--- src/rtl/boreal_vec_seq.sv ---
// Purpose: per-lane MAC sequencer; turns a dot-product command into ZERO_ACC, N MACs, optional SCALE/CLAMP.
// Latency: command handshake in cycle 0 -> res_valid in cycle len+3+do_scale+do_clamp (no operand stalls).
// Backpressure: operand stalls freeze the lane (lane_en=0); result held until res_ready, cmd_ready low while busy.
//
// Ports: clk/rst_n (async active-low); cmd_* command channel (valid/ready, params latched at accept);
//        opnd_* int8 operand-pair stream (valid/ready); lane_* control/operands to the SIMD lane,
//        lane_acc accumulator feedback; res_* captured result (valid/ready); busy; perf_stall_cycles.
// Optional: BOREAL_VEC_SEQ_PERF_EN builds the saturating operand-stall counter; otherwise it reads 0.
module boreal_vec_seq #(
    parameter int LEN_W = 16
) (
    input  logic             clk,
    input  logic             rst_n,
    input  logic             cmd_valid,
    output logic             cmd_ready,
    input  logic [LEN_W-1:0] cmd_len,
    input  logic             cmd_do_scale,
    input  logic             cmd_do_clamp,
    input  logic [15:0]      cmd_scale,
    input  logic [15:0]      cmd_zero_pt,
    input  logic [31:0]      cmd_clamp_min,
    input  logic [31:0]      cmd_clamp_max,
    input  logic             opnd_valid,
    output logic             opnd_ready,
    input  logic [7:0]       opnd_a,
    input  logic [7:0]       opnd_b,
    output logic             lane_en,
    output logic [2:0]       lane_op,
    output logic [7:0]       lane_a,
    output logic [7:0]       lane_b,
    output logic [15:0]      lane_scale,
    output logic [15:0]      lane_zero_pt,
    output logic [31:0]      lane_clamp_min,
    output logic [31:0]      lane_clamp_max,
    input  logic [31:0]      lane_acc,
    output logic             res_valid,
    input  logic             res_ready,
    output logic [31:0]      res_data,
    output logic             busy,
    output logic [31:0]      perf_stall_cycles
);

    localparam logic [2:0] OP_NOP   = 3'd0;
    localparam logic [2:0] OP_MAC   = 3'd1;
    localparam logic [2:0] OP_SCALE = 3'd2;
    localparam logic [2:0] OP_CLAMP = 3'd3;
    localparam logic [2:0] OP_ZERO  = 3'd5;

    // POST is split into SCALE and CLAMP states so a skipped op costs no cycle.
    typedef enum logic [2:0] {
        S_IDLE, S_ZERO, S_MAC, S_SCALE, S_CLAMP, S_WAIT, S_OUT
    } state_t;

    state_t             state_q, state_d;
    logic [LEN_W-1:0]   cnt_q;
    logic               do_scale_q, do_clamp_q;
    logic [15:0]        scale_q, zero_pt_q;
    logic [31:0]        clamp_min_q, clamp_max_q;
    logic               res_valid_q;
    logic [31:0]        res_data_q;
    logic               cmd_hs;
    state_t             post_first;

    assign cmd_hs = (state_q == S_IDLE) && cmd_valid;

    // First post-accumulate state; falls through to WAIT when no post op is enabled.
    assign post_first = do_scale_q ? S_SCALE : (do_clamp_q ? S_CLAMP : S_WAIT);

    always_comb begin
        state_d = state_q;
        case (state_q)
            S_IDLE:  if (cmd_valid) state_d = S_ZERO;
            S_ZERO:  state_d = (cnt_q != '0) ? S_MAC : post_first;
            S_MAC:   if (opnd_valid && (cnt_q == LEN_W'(1))) state_d = post_first;
            S_SCALE: state_d = do_clamp_q ? S_CLAMP : S_WAIT;
            S_CLAMP: state_d = S_WAIT;
            S_WAIT:  state_d = S_OUT;
            S_OUT:   if (res_ready) state_d = S_IDLE;
            default: state_d = S_IDLE;
        endcase
    end

    always_ff @(posedge clk or negedge rst_n) begin
        if (!rst_n) begin
            state_q     <= S_IDLE;
            cnt_q       <= '0;
            do_scale_q  <= 1'b0;
            do_clamp_q  <= 1'b0;
            scale_q     <= '0;
            zero_pt_q   <= '0;
            clamp_min_q <= '0;
            clamp_max_q <= '0;
            res_valid_q <= 1'b0;
            res_data_q  <= '0;
        end else begin
            state_q <= state_d;
            if (cmd_hs) begin
                cnt_q       <= cmd_len;
                do_scale_q  <= cmd_do_scale;
                do_clamp_q  <= cmd_do_clamp;
                scale_q     <= cmd_scale;
                zero_pt_q   <= cmd_zero_pt;
                clamp_min_q <= cmd_clamp_min;
                clamp_max_q <= cmd_clamp_max;
            end
            if ((state_q == S_MAC) && opnd_valid) begin
                cnt_q <= cnt_q - LEN_W'(1);
            end
            // The last issued op has landed in lane_acc by the WAIT cycle.
            if (state_q == S_WAIT) begin
                res_data_q  <= lane_acc;
                res_valid_q <= 1'b1;
            end
            if ((state_q == S_OUT) && res_ready) begin
                res_valid_q <= 1'b0;
            end
        end
    end

    always_comb begin
        lane_en = 1'b0;
        lane_op = OP_NOP;
        case (state_q)
            S_ZERO: begin
                lane_en = 1'b1;
                lane_op = OP_ZERO;
            end
            S_MAC: begin
                // Lane only advances on an operand handshake.
                lane_en = opnd_valid;
                lane_op = opnd_valid ? OP_MAC : OP_NOP;
            end
            S_SCALE: begin
                lane_en = 1'b1;
                lane_op = OP_SCALE;
            end
            S_CLAMP: begin
                lane_en = 1'b1;
                lane_op = OP_CLAMP;
            end
            default: begin
                lane_en = 1'b0;
                lane_op = OP_NOP;
            end
        endcase
    end

    assign opnd_ready     = (state_q == S_MAC);
    assign lane_a         = (state_q == S_MAC) ? opnd_a : 8'd0;
    assign lane_b         = (state_q == S_MAC) ? opnd_b : 8'd0;
    assign lane_scale     = scale_q;
    assign lane_zero_pt   = zero_pt_q;
    assign lane_clamp_min = clamp_min_q;
    assign lane_clamp_max = clamp_max_q;
    assign cmd_ready      = (state_q == S_IDLE);
    assign busy           = (state_q != S_IDLE);
    assign res_valid      = res_valid_q;
    assign res_data       = res_data_q;

`ifdef BOREAL_VEC_SEQ_PERF_EN
    logic [31:0] perf_q;

    always_ff @(posedge clk or negedge rst_n) begin
        if (!rst_n) begin
            perf_q <= '0;
        end else if (cmd_hs) begin
            perf_q <= '0;
        end else if ((state_q == S_MAC) && !opnd_valid && (perf_q != 32'hFFFF_FFFF)) begin
            perf_q <= perf_q + 32'd1;
        end
    end

    assign perf_stall_cycles = perf_q;
`else
    assign perf_stall_cycles = 32'd0;
`endif

endmodule

--- config.mk ---
export PLATFORM = ihp-sg13g2
export DESIGN_NAME = boreal_vec_seq
export DESIGN_NICKNAME = d
export VERILOG_FILES = /design/src/rtl/boreal_vec_seq.sv
export SDC_FILE = /design/constraint.sdc
export NUM_CORES = 1
export LEC_CHECK = 0
export ABC_AREA = 1
export BUFFER_PORTS_ARGS = -buffer_cell sg13g2_buf_1
export CAP_MARGIN = 20
export CORE_UTILIZATION = 43
export DETAILED_ROUTE_END_ITERATION = 8
export PLACE_DENSITY_LB_ADDON = 0.08
export SETUP_SLACK_MARGIN = 0.15
export SYNTH_ARGS = -nofsm -noshare
export SYNTH_HDL_FRONTEND = slang
export SYNTH_SLANG_ARGS = --single-unit
--- constraint.sdc ---
create_clock -name clk -period 1.2 [get_ports clk]
set_clock_uncertainty 0.15 [all_clocks]
set_input_delay 0 -clock clk [delete_from_list [all_inputs] [get_ports clk]]
set_output_delay 0 -clock clk [all_outputs]
set_load 0.01 [all_outputs]
## Word level (Yosys, flattened, before mapping)

Index checks and enable logic that the tools add are counted.

| storage, ports and cells | value |
|---|---|
| input port bits | 167 |
| output and inout port bits | 184 |
| register bits | 150 |

| operators by class | value |
|---|---|
| reduce and logical (&&, ||, !) cells | 11 |
| equality and inequality tests | 10 |
| mux-type cells | 16 |
| $add $sub $neg | 1 |

Operators by type and width:

| kind | count |
|---|---|
| 16-bit two-way mux | 2 |
| 3-bit case mux with 7 select lines | 1 |
| 16-bit by 1-bit equality test with 1-bit output (second input constant) | 1 |
| 8-bit two-way mux | 2 |
| 16-bit nonzero test | 1 |
| 16-bit by 1-bit subtractor with 16-bit output (second input constant) | 1 |
| 3-bit two-way mux | 5 |
| 3-bit case mux with 4 select lines | 1 |
| 3-bit equality test (second input constant) | 3 |
| 3-bit by 2-bit equality test with 1-bit output (second input constant) | 2 |
| 1-bit logical AND | 4 |
| 1-bit two-way mux | 4 |
| 2-bit inequality test (second input constant) | 2 |
| 2-bit nonzero test | 2 |
| 3-bit by 1-bit equality test with 1-bit output (second input constant) | 1 |
| 3-bit zero test | 1 |
| 3-bit AND reduction | 1 |
| 3-bit nonzero test | 1 |
| 3-bit OR reduction | 1 |
| 2-bit by 1-bit inequality test with 1-bit output (second input constant) | 1 |
| 1-bit case mux with 2 select lines | 1 |

## Longest topological paths before layout

Gate-level depths: netlist of the first run.

| depth | value |
|---|---|
| depth in word-level cells | 4 |
| mapped depth | 10 |
| mapped depth without buffers | 9 |

## Worst setup path after synthesis of the first run

Ideal clock, no wire load.

| path | value |
|---|---|
| kind | register to register |
| from | register state_q[1] |
| to | register clamp_max_q[10], in the netlist lane_clamp_max[10] |
| clock period less this slack | 1310 ps |
| library setup time | 122 ps |
| arrival time | 1038 ps |
| required time | 928 ps |
| setup slack | -110 ps |
| cell stages (with the launch flop) | 8 |
| cells stage by stage | dfrbpq_1 > nor2_1 > nand2_1 > nor2_1 > buf_2 > buf_2 > buf_2 > mux2_1 |

| between the ends | value |
|---|---|
| word-level cells in the longest chain between the ends | 2 |

RTL lines:

| item | line | RTL |
|---|---|---|
| start: declaration | 54 | `state_t state_q, state_d;` |
| start signal: assignment | 96 | `state_q <= state_d;` |
| 3-bit zero test | 64 | `assign cmd_hs = (state_q == S_IDLE) && cmd_valid;` |
| 1-bit logical AND | 64 |  |
| end signal: assignment | 104 | `clamp_max_q <= cmd_clamp_max;` |
| end: declaration | 58 | `logic [31:0] clamp_min_q, clamp_max_q;` |

No other way between the ends.
A chain may end at the register's enable or synchronous reset.

## Worst setup path in the final report of the first run

| path | value |
|---|---|
| from | register state_q[0] |
| to | output lane_b[2] |

| between the ends | value |
|---|---|
| word-level cells in the longest chain between the ends | 2 |

RTL lines:

| item | line | RTL |
|---|---|---|
| 3-bit by 2-bit equality test with 1-bit output | 150 | `assign lane_b = (state_q == S_MAC) ? opnd_b : 8'd0;` |
| 8-bit two-way mux | 150 |  |
| end: declaration | 30 | `output logic [7:0] lane_b,` |

No other way between the ends.

==> impl_metrics.csv, run 1 <==
group,metric,value,unit
yosys,yosys_warnings,1,
setup_path,rrSetupSlack,-140,ps
yosys,synth_compound_area_share,2.96,%
run,maxCapViolCount,0,
cells_and_area,final_cells,1159,
global_route,grt_usage,11.7,%
power_and_ir_drop,p_leak,632,nW
hold_path,worstHoldPathType,"in -> reg",
setup_path,crit_type,"reg -> out",
placement,place_inst,906,
cells_and_area,final_util,76.9,%
routing,ant_nets,0,
cells_and_area,syn_to_final_growth,76.7,%
cells_and_area,final_common_cell,"buf_1",
setup_path,path_cells,"buf_8, inv_4, nand2_2, nor2_2, buf_2, inv_4, buf_16, buf_16, nor2b_2, buf_2",
setup_path,required,1050,ps
cells_and_area,antenna_cells,0,
routing,num_vias,6139,
die,io_pins,351,
die,chipWidth,199,um
setup_path,worst_setup_path_end_kind,"output pin",
timing,hold_violations,0,
timing,rsz0062_at_grt,"yes",
die,tapCellCount,0,
yosys,synth_area_leaders,"dfrbpq_1 (64%), mux2_1 (20%), buf_1 (2.4%), nand2_1 (1.9%), o21ai_1 (1.4%)",
die,floorplan.initialDensity,43.5,%
power_and_ir_drop,ir_drop,0.0302,V
cts,htreeDepth,5,
setup_path,max_stage_delay,190,ps
timing,maxSlewHeadroom,90.9,%
cts,cts.path.max_buffers,3,
cts,root_buffer,"buf_8",
global_route,grt_pass1_vias,6728,
yosys,syn-mean-instance-area,22.7,um^2
cells_and_area,layout.nets,1317,
timing,setup_ws,-205,ps
cts,cts.sinks,150,
placement,post-dp-hpwl,24.3,mm
yosys,synth_xor_area_share,0.376,%
yosys,synthMuxAreaShare,20.1,%
setup_path,crit_buf_inv,7,
setup_path,crit_path_max_fanout,7,
die,die_h,199,um
timing,worst_pin_slew,229,ps
cts,clk_latency,370,ps
setup_path,path_delay_family,"buffers and inverters",
routing,firstDrtPassIters,4,
timing,fmax,0.712,GHz
cts,tritoncts.num_buffers,49,
die,coreArea,26600,um^2
yosys,yosys.area.top_type_share,63.5,%
setup_path,critPathSlowestCell,"dfrbpq_2",
cts,cts.clk_slew.worst_paths,30,ps
routing,avgViaCountPerCell,5.30,
cells_and_area,final_cell_mix,"buf_1 (367), dlygate4sd3_1 (150), dfrbpq_1 (145)",
global_route,grt_max_degree,17,
status,violations,"fanout limit, setup timing",
global_route,global_route.usage.metal3,18.4,%
timing,post-route-min-period,1410,ps
routing,routed_wl,35.5,mm
global_route,grt_pass1_wl,51.8,mm
yosys,synth_top_area_cell,"dfrbpq_1",
yosys,ys_seq_elements,150,
timing,setup_viol,122,
power_and_ir_drop,power_density,1230,nW/um^2
yosys,synth.distinct_cells,24,
yosys,yosys.area_share.simple,8.17,%
placement,gp_congestion,0.677,
global_route,antenna_found_initial,0,
setup_path,crit_arrival,1260,ps
routing,drc,0,
yosys,syn_area,11600,um^2
yosys,ys_seq_area_share,63.5,%
global_route,overflow,0,
setup_path,cp-start-kind,"flop",
global_route,top_usage_layer,"Metal2",
routing,dr.first_iter.drc_count,389,
timing,maxSlewViolCount,0,
routing,post_drt_wl_per_cell,30.6,um
cts,cts_tree,"built",
timing,fin_crit_sh,117,%
status,status,"finished with violations",
die,rows,43,
timing,fanout_violations,1,
placement,port-buffer-count,318,
yosys,synth_comb_area_leader,"multiplexers",
yosys,synthCells,510,
cells_and_area,drive_above_1_share,17.1,%
die,die_area,39600,um^2
global_route,grtUsagemetal4,0.235,%
global_route,groute.layer.metal2.usage,29.2,%
placement,dp_slack,-78.6,ps
## per-layer routing
| layer | wire length [um] | part of all wire, % | vias up |
|---|---|---|---|
| Metal2 | 18800 | 53 | 2897 |
| Metal1 | - | - | 3096 |
| Metal5 | 11 | 0.031 | - |
| Metal4 | 809 | 2.3 | 2 |
| Metal3 | 15800 | 45 | 144 |
## synth_stat cells, drive strengths merged
| cell | instances |
|---|---|
| a21oi | 11 |
| a221oi | 1 |
| a22oi | 6 |
| and3 | 1 |
| buf | 53 |
| dfrbpq | 150 |
| inv | 28 |
| mux2 | 128 |
| nand2 | 34 |
| nand2b | 10 |
| nand3 | 16 |
| nand3b | 2 |
| nand4 | 1 |
| nor2 | 25 |
| nor2b | 17 |
| nor3 | 5 |
| o21ai | 18 |
| tielo | 1 |
| xnor2 | 1 |
| xor2 | 2 |
## cells by family (layout without fill, tap and decap cells)
| kind of cell | count (synthesis) | count (layout) |
|---|---|---|
| compound gates | 36 | 36 |
| simple gates | 111 | 111 |
| buf+inv | 81 | 699 |
| xor+xnor | 3 | 3 |
| mux | 128 | 128 |
| flops | 150 | 150 |
| other cells | 1 | 32 |
## final cells by class
type / count / area (um^2)
flip-flops and latches: 150 / 7360
repair buffers: 611 / 7300
fillers: 952 / 6150
multi-input cells: 278 / 3790
clock buffers: 50 / 1510
tie cells: 32 / 232
inverters: 28 / 200
clock inverters: 10 / 54.4
## registers in the layout, indices dropped and copies added (netlist names)
| signal | count |
|---|---|
| do_clamp_q | 1 |
| res_data | 32 |
| lane_clamp_min | 32 |
| state_q | 3 |
| res_valid | 1 |
| do_scale_q | 1 |
| lane_scale | 16 |
| lane_zero_pt | 16 |
| lane_clamp_max | 32 |
| cnt_q | 16 |
## final timing paths
kind                                start  cells past startpoint              end
min reg2reg                     res_valid                      2        res_valid
min in group asynchronous           rst_n                      4      res_data[1]
max in group asynchronous           rst_n                      5      res_data[4]
max reg2reg                    state_q[0]                     13       state_q[2]
min                        cmd_zero_pt[6]                      3  lane_zero_pt[6]
max                            state_q[0]                     10        lane_b[2]
## worst register-to-register path, stage delays in order, from the launching register on
cell and delay (ps):
dfrbpq_2 190, buf_8 80, inv_4 20, nand2_2 50
buf_1 80, buf_1 70, buf_2 80, buf_8 80
buf_8 70, nor3_2 130, nor2_2 60, nand2_2 50
nand2b_1 70, nand2b_1 60
## through the flow
stage          power [W]  TNS, ps  cell area (um^2)  hold WS (ps)
2_1_floorplan     0.0146    -53.4             12200         -77.5
6_report          0.0252    -9470             20500          30.0
5_1_grt           0.0262   -19830             20500          7.50
3_3_place_gp      0.0171    -3180             14900          23.3
3_5_place_dp      0.0172    -4550             14900          19.1
4_1_cts           0.0247    -5890             20200          2.87
## repair_timing
| item | 4_1_cts | 5_1_grt |
|---|---|---|
| hold buffers | 150 | 0 |
| pin swaps | 11 | 9 |
| setup buffers | 35 | 8 |
| setup endpoints to repair | 172 | 173 |
| gates resized for setup | 123 | 25 |
| hold endpoints to repair | 182 | 0 |
## power by group
| part | total, W | internal [W] | switching (W) |
|---|---|---|---|
| Clock | 0.00571 | 0.00398 | 0.00173 |
| Combinational | 0.00836 | 0.00481 | 0.00354 |
| Sequential | 0.0111 | 0.0102 | 0.000884 |
| Total | 0.0252 | 0.0190 | 0.00616 |
Note: power is estimated with default switching activity, not from simulation.
==> run 2, diff against run 1 <==
- BUFFER_PORTS_ARGS: -buffer_cell sg13g2_buf_1 -> not set
- CORE_UTILIZATION: 43 -> 55
- DONT_BUFFER_PORTS: not set -> 1
==> run 2 against run 1 <==
Net effect: the run ends with hold timing, fanout limit, setup timing unresolved; fmax shrank 2.1%; global-route usage grew 0.56 points; power shrank 0.65%; critical endpoint is now cnt_q[14]; first-iteration DRC count grew 100%; critical path depth grew 1; wire length grew 23%; cell area shrank 3.9%; sequential share of layout area grew 1.5 points; clock-buffer cell count shrank 1; worst setup slack lost 30 ps; largest cell class unchanged; register-to-register slack lost 95 ps.
==> impl_metrics.csv, run 2 (synthesis gave the netlist of run 1 again) <==
group,metric,value,unit
routing,post_drt_wl_per_cell,46.4,um
timing,rsz0062_at_grt,"yes",
cells_and_area,design_area,19700,um^2
setup_path,crit_type,"reg -> reg",
global_route,grt_pass1_wl,44.0,mm
cts,tritoncts.num_buffers,49,
global_route,grt_pass1_vias,5111,
die,die_h,180,um
routing,ant_nets,0,
setup_path,cp-startpoint,"state_q[1]",
die,chipWidth,180,um
cts,cts_tree,"built",
timing,setup_viol,138,
cells_and_area,layout.nets,1096,
setup_path,required,1290,ps
routing,avgViaCountPerCell,6.62,
cts,cts.path.max_buffers,3,
timing,maxSlewHeadroom,91.5,%
placement,placed_area,12100,um^2
cells_and_area,drive_above_1_share,20.0,%
cells_and_area,fillerInstances,308,
timing,fmax,0.697,GHz
cts,cts.sinks,150,
die,die_area,32400,um^2
routing,firstDrtPassIters,5,
timing,maxSlewViolCount,0,
status,violations,"hold timing, fanout limit, setup timing",
cells_and_area,antenna_cells,0,
timing,hold_violations,154,
timing,worst_pin_slew,214,ps
routing,num_vias,6202,
die,coreArea,20800,um^2
global_route,grt_max_degree,151,
timing,fin_crit_sh,120,%
cells_and_area,syn_to_final_growth,69.9,%
cells_and_area,final_cell_mix,"dlygate4sd3_1 (270), dfrbpq_1 (143), mux2_1 (128)",
cells_and_area,final_common_cell,"dlygate4sd3_1",
cells_and_area,seqCellArea,7360,um^2
timing,totalNegativeSetupSlack,-20750,ps
die,rows,38,
cts,cts.clk_slew.worst_paths,30,ps
power_and_ir_drop,ir_drop,0.0190,V
placement,gp_congestion,0.629,
status,status,"finished with violations",
placement,port-buffer-count,0,
cts,root_buffer,"buf_8",
hold_path,worstHoldPathType,"in -> async",
setup_path,worst_setup_path_end_kind,"flop",
setup_path,reg2reg_from,"state_q[1]",
cells_and_area,multiInputGateArea,3830,um^2
power_and_ir_drop,power_density,1270,nW/um^2
timing,setup_ws,-235,ps
cts,htreeDepth,5,
power_and_ir_drop,p_leak,368,nW
routing,routed_wl,43.4,mm
setup_path,cp-start-kind,"flop",
timing,post-route-min-period,1440,ps
timing,fin_hold_ws,-401,ps
global_route,overflow,0,
setup_path,crit_arrival,1520,ps
placement,post-dp-hpwl,19.8,mm
timing,fanout_violations,1,
run,maxCapViolCount,0,
die,floorplan.initialDensity,55.8,%
cts,clk_latency,370,ps
die,io_pins,351,
routing,dr.first_iter.drc_count,796,
die,tapCellCount,0,
global_route,antenna_found_initial,0,
setup_path,crit_path_max_fanout,4,
global_route,grt_usage,12.2,%
routing,drc,0,
run 2: cell types whose count changed in the layout (fill, tap and decap cells not counted), sizes merged:
cell / change
buf: -342
dlygate4sd3: +120
run 2: area by class of cell:
class                      count  area share, %
timing repair buffer         390           33.0
inverter                      28           1.01
tie                           32           1.18
multi-input combinational    278           19.5
sequential                   150           37.4
clock inverter                10          0.277
clock buffer                  49           7.65
run 2: through the flow:
step | setup slack [ps] | power [W] | hold WS (ps) | instances | utilization (%)
after CTS | -64.3 | 0.0229 | -380 | 781 | 81.6
after detailed placement | -10.2 | 0.0158 | -69.0 | 552 | 58.3
after global routing | -325 | 0.0257 | -399 | 937 | 94.7
final | -235 | 0.0250 | -401 | 937 | 94.7
after global placement | 36.1 | 0.0157 | -66.7 | 552 | 58.3
after floorplan | -34.4 | 0.0146 | -77.5 | 541 | -
run 2: final timing paths:
kind	endpoint	depth (start not counted)	slack, ps
max	cnt_q[14]	11	-240
min	res_data[7]	0	-400
max reg2reg	cnt_q[14]	11	-240
min reg2reg	lane_clamp_min[18]	1	200
max in group asynchronous	cnt_q[14]	0	1230
min in group clk	state_q[1]	2	-370
run 2: repair_timing:
item | 4_1_cts | 5_1_grt
setup buffers | 39 | 17
cloned | 0 | 0
pin swaps | 19 | 26
setup endpoints to repair | 165 | 170
endpoints found under the hold margin | 316 | 304
resized for setup | 100 | 46
hold buffers | 131 | 139
run 2: worst max-delay path: stages (launching register included):
cell and delay, ps:
dfrbpq_2 210, buf_8 80, nor2_2 80, nand2_2 90
nor2_2 100, buf_2 100, buf_8 70, buf_1 90
buf_8 80, a21oi_2 60, nand2b_1 110, nand2_1 80
run 2: metal layers:
layer	GRT usage (%)	vias up	wire (um)
Metal5	0	-	72
Metal1	-	2643	-
Metal4	0.110	16	3780
Metal2	31.2	3105	22200
Metal3	19.0	438	17400
run 2: report_power, final:
group / total (W) / internal, W / switching, W
Sequential: 0.0123 / 0.0103 / 0.00207
Clock: 0.00591 / 0.00398 / 0.00194
Combinational: 0.00679 / 0.00401 / 0.00278
==> run 3, diff against run 2 <==
- CORE_MARGIN: not set -> 35
- MAX_ROUTING_LAYER: not set -> Metal4
==> run 3 against run 2 <==
Net effect: the flow now stops in global routing (5_1_grt); synthesized area unchanged; synthesized cell count unchanged.
==> impl_metrics.csv, run 3 <==
group,metric,value,unit
placement,post-dp-hpwl,26.3,mm
die,rows,37,
yosys,ys_seq_area_share,63.5,%
global_route,grt_max_degree,151,
die,io_pins,351,
timing,worst-ep-kind,"primary output",
placement,place_inst,555,
cts,htreeDepth,5,
die,floorplan.initialDensity,57.1,%
yosys,syn-mean-instance-area,22.7,um^2
yosys,synthCells,510,
yosys,ys_seq_elements,150,
cts,cts.path.max_buffers,3,
yosys,synth.distinct_cells,24,
timing,worstEndpointGrtRepair,"lane_en",
yosys,syn_area,11600,um^2
status,first-error,"[ERROR DPL-0033] detailed placement checks failed during check placement.",
status,stop_stage,"global routing (5_1_grt)",
yosys,synth_top_cells_by_count,"dfrbpq_1 (150), mux2_1 (128), buf_1 (39)",
global_route,antenna_found_initial,0,
placement,port-buffer-count,0,
die,chipWidth,215,um
yosys,synth_area_leaders,"dfrbpq_1 (64%), mux2_1 (20%), buf_1 (2.4%), nand2_1 (1.9%), o21ai_1 (1.4%)",
yosys,synth_ff_type,"dfrbpq_1",
placement,gp_congestion,0.836,
yosys,yosys.area.top_type_share,63.5,%
cts,tritoncts.num_buffers,49,
die,die_h,215,um
yosys,synth_top_area_cell,"dfrbpq_1",
yosys,yosysMostFrequentCell,"dfrbpq_1",
status,status,"did not finish",
yosys,yosys_warnings,1,
cts,cts.sinks,150,
placement,placed_area,12200,um^2
cts,root_buffer,"buf_8",
run 3: cell counts after synthesis:
Identical to the previous run, type by type.
run 3: cell families after synthesis:
family / share of synthesized area (%)
and+or+nand+nor: 8.17
other: 0.0627
DFF: 63.5
buffers and inverters: 4.86
xor gates and xnor gates: 0.376
muxes: 20.1
AOI/OAI and AO/OA: 2.96
run 3: metrics by stage:
step / util [%] / setup WS (ps) / hold WS [ps]
floorplan: - / -34.4 / -77.5
global placement: 59.9 / 49.9 / -58.8
detailed placement: 59.9 / 15.0 / -60.3
CTS: 84.4 / -36.2 / -387
run 3: repair_timing:
item / CTS
setup buffers: 29
endpoints found under the setup margin: 155
hold buffers: 129
pin swaps: 26
resized for setup: 135
hold endpoints to repair: 316
==> run 4, diff against run 3 <==
- CORE_UTILIZATION: 55 -> 40
- MAX_ROUTING_LAYER: Metal4 -> not set
- PLACE_DENSITY_LB_ADDON: 0.08 -> 0.15
- SETUP_SLACK_MARGIN: 0.15 -> not set
- clock period: 1.2 -> 1.56 ns (I/O delays scaled with it)
==> run 4 against run 3 <==
Net effect: the flow now finishes, with violations (hold timing, fanout limit).
==> impl_metrics.csv, run 4 (synthesis gave the netlist of run 1 again) <==
group,metric,value,unit
cells_and_area,syn_to_final_growth,52.2,%
power_and_ir_drop,ir_drop,0.0232,V
placement,gp_congestion,0.607,
global_route,overflow,0,
placement,place_inst,524,
routing,drc,0,
setup_path,path_cells,"inv_1, nor2_1, nand2_2, buf_1, mux2_1, dlygate4sd3_1",
placement,placed_area,11700,um^2
placement,post-dp-hpwl,26.1,mm
cts,htreeDepth,5,
timing,maxSlewHeadroom,90.6,%
hold_path,worstHoldPathType,"in -> async",
cells_and_area,layout.nets,1005,
cells_and_area,final_cells,846,
die,die_area,57600,um^2
cts,root_buffer,"buf_8",
cts,cts.clk_slew.worst_paths,30,ps
die,floorplan.initialDensity,40.9,%
power_and_ir_drop,p_leak,877,nW
timing,setup_ws,69.1,ps
setup_path,path_delay_family,"buffers and inverters",
setup_path,worst_setup_path_end_kind,"flop",
routing,post_drt_wl_per_cell,45.0,um
routing,firstDrtPassIters,4,
die,rows,44,
timing,maxSlewViolCount,0,
global_route,grt_pass1_wl,46.6,mm
global_route,grt_max_degree,151,
die,die_h,240,um
routing,routed_wl,38.0,mm
cells_and_area,antenna_cells,0,
setup_path,crit_path_max_fanout,8,
die,tapCellCount,0,
status,violations,"hold timing, fanout limit",
placement,port-buffer-count,0,
timing,fmax,0.671,GHz
placement,dp_slack,145,ps
timing,post-route-min-period,1490,ps
power_and_ir_drop,power_density,979,nW/um^2
cts,cts.path.max_buffers,3,
cts,cts_tree,"built",
cts,cts.sinks,150,
timing,setup_viol,0,
global_route,grt_pass1_vias,4825,
setup_path,critPathSlowestCell,"dlygate4sd3_1",
cells_and_area,final_util,62.3,%
die,chipWidth,240,um
setup_path,max_stage_delay,390,ps
power_and_ir_drop,finalPower,0.0172,W
die,coreArea,28300,um^2
run,maxCapViolCount,0,
setup_path,crit_buf_inv,3,
cells_and_area,drive_above_1_share,10.6,%
routing,avgViaCountPerCell,5.98,
setup_path,crit_type,"reg -> reg",
routing,ant_nets,0,
timing,worst_pin_slew,235,ps
timing,fanout_violations,1,
routing,dr.first_iter.drc_count,262,
cells_and_area,final_common_cell,"dlygate4sd3_1",
setup_path,required,1660,ps
setup_path,crit_arrival,1590,ps
cts,clk_latency,370,ps
cts,tritoncts.num_buffers,49,
timing,rsz0062_at_grt,"yes",
setup_path,cp-start-kind,"flop",
timing,hold_violations,170,
status,status,"finished with violations",
global_route,grt_usage,7.62,%
timing,fin_crit_sh,95.6,%
global_route,antenna_found_initial,0,
die,io_pins,351,
cells_and_area,design_area,17600,um^2
cells_and_area,final_cell_mix,"dlygate4sd3_1 (259), dfrbpq_1 (150), mux2_1 (128)",
timing,fin_hold_ws,-405,ps
routing,num_vias,5062,
==> run 4: final cells by class <==
cell class	instances	area, um^2
tie cells	32	232
clock buffers	49	1500
multi-input cells	278	3690
fillers	1218	10600
inverters	28	154
flip-flops and latches	150	7350
clock inverters	10	54.4
repair buffers	299	4620
==> run 4: per-layer routing <==
layer,wire length [um],vias to the layer above,GRT usage [%]
Metal2,21700,2523,19.2
Metal1,-,2452,-
Metal5,0,-,0
Metal4,812,0,0.141
Metal3,15500,87,11.9
==> run 4: through the flow <==
step / setup TNS [ps] / hold slack (ps)
2_1_floorplan: 0 / -77.5
3_3_place_gp: 0 / -57.3
3_5_place_dp: 0 / -59.8
4_1_cts: 0 / -404
5_1_grt: -254 / -366
6_report: 0 / -405
==> run 4: worst paths after layout <==
kind | start | end | slack [ps] | depth (start not counted)
max | state_q[0] | res_data[11] | 70 | 6
min | rst_n | res_data[17] | -410 | 0
max reg2reg | state_q[0] | res_data[11] | 70 | 6
min reg2reg | cnt_q[8] | cnt_q[8] | 140 | 1
max in group asynchronous | rst_n | lane_clamp_max[15] | 1530 | 0
min in group clk | cmd_clamp_max[14] | lane_clamp_max[14] | -20 | 2
==> run 4: timing repair <==
action                                  4_1_cts  5_1_grt
hold endpoints to repair                    316      301
setup buffers                                 0        4
resized for setup                            11        7
endpoints found under the setup margin       16       27
pin swaps                                     1        2
hold buffers                                117      142
==> run 4: report_power, final <==
| group | internal (W) | switching [W] |
|---|---|---|
| Combinational | 0.00211 | 0.00132 |
| Sequential | 0.00788 | 0.00153 |
| Clock | 0.00306 | 0.00135 |
| Total | 0.0130 | 0.00420 |
==> run 4: worst reg2reg max path, stage by stage, from the launching register on <==
cell,delay [ps]
dfrbpq_1,190
inv_1,50
nor2_1,110
nand2_2,150
buf_1,170
mux2_1,150
dlygate4sd3_1,390
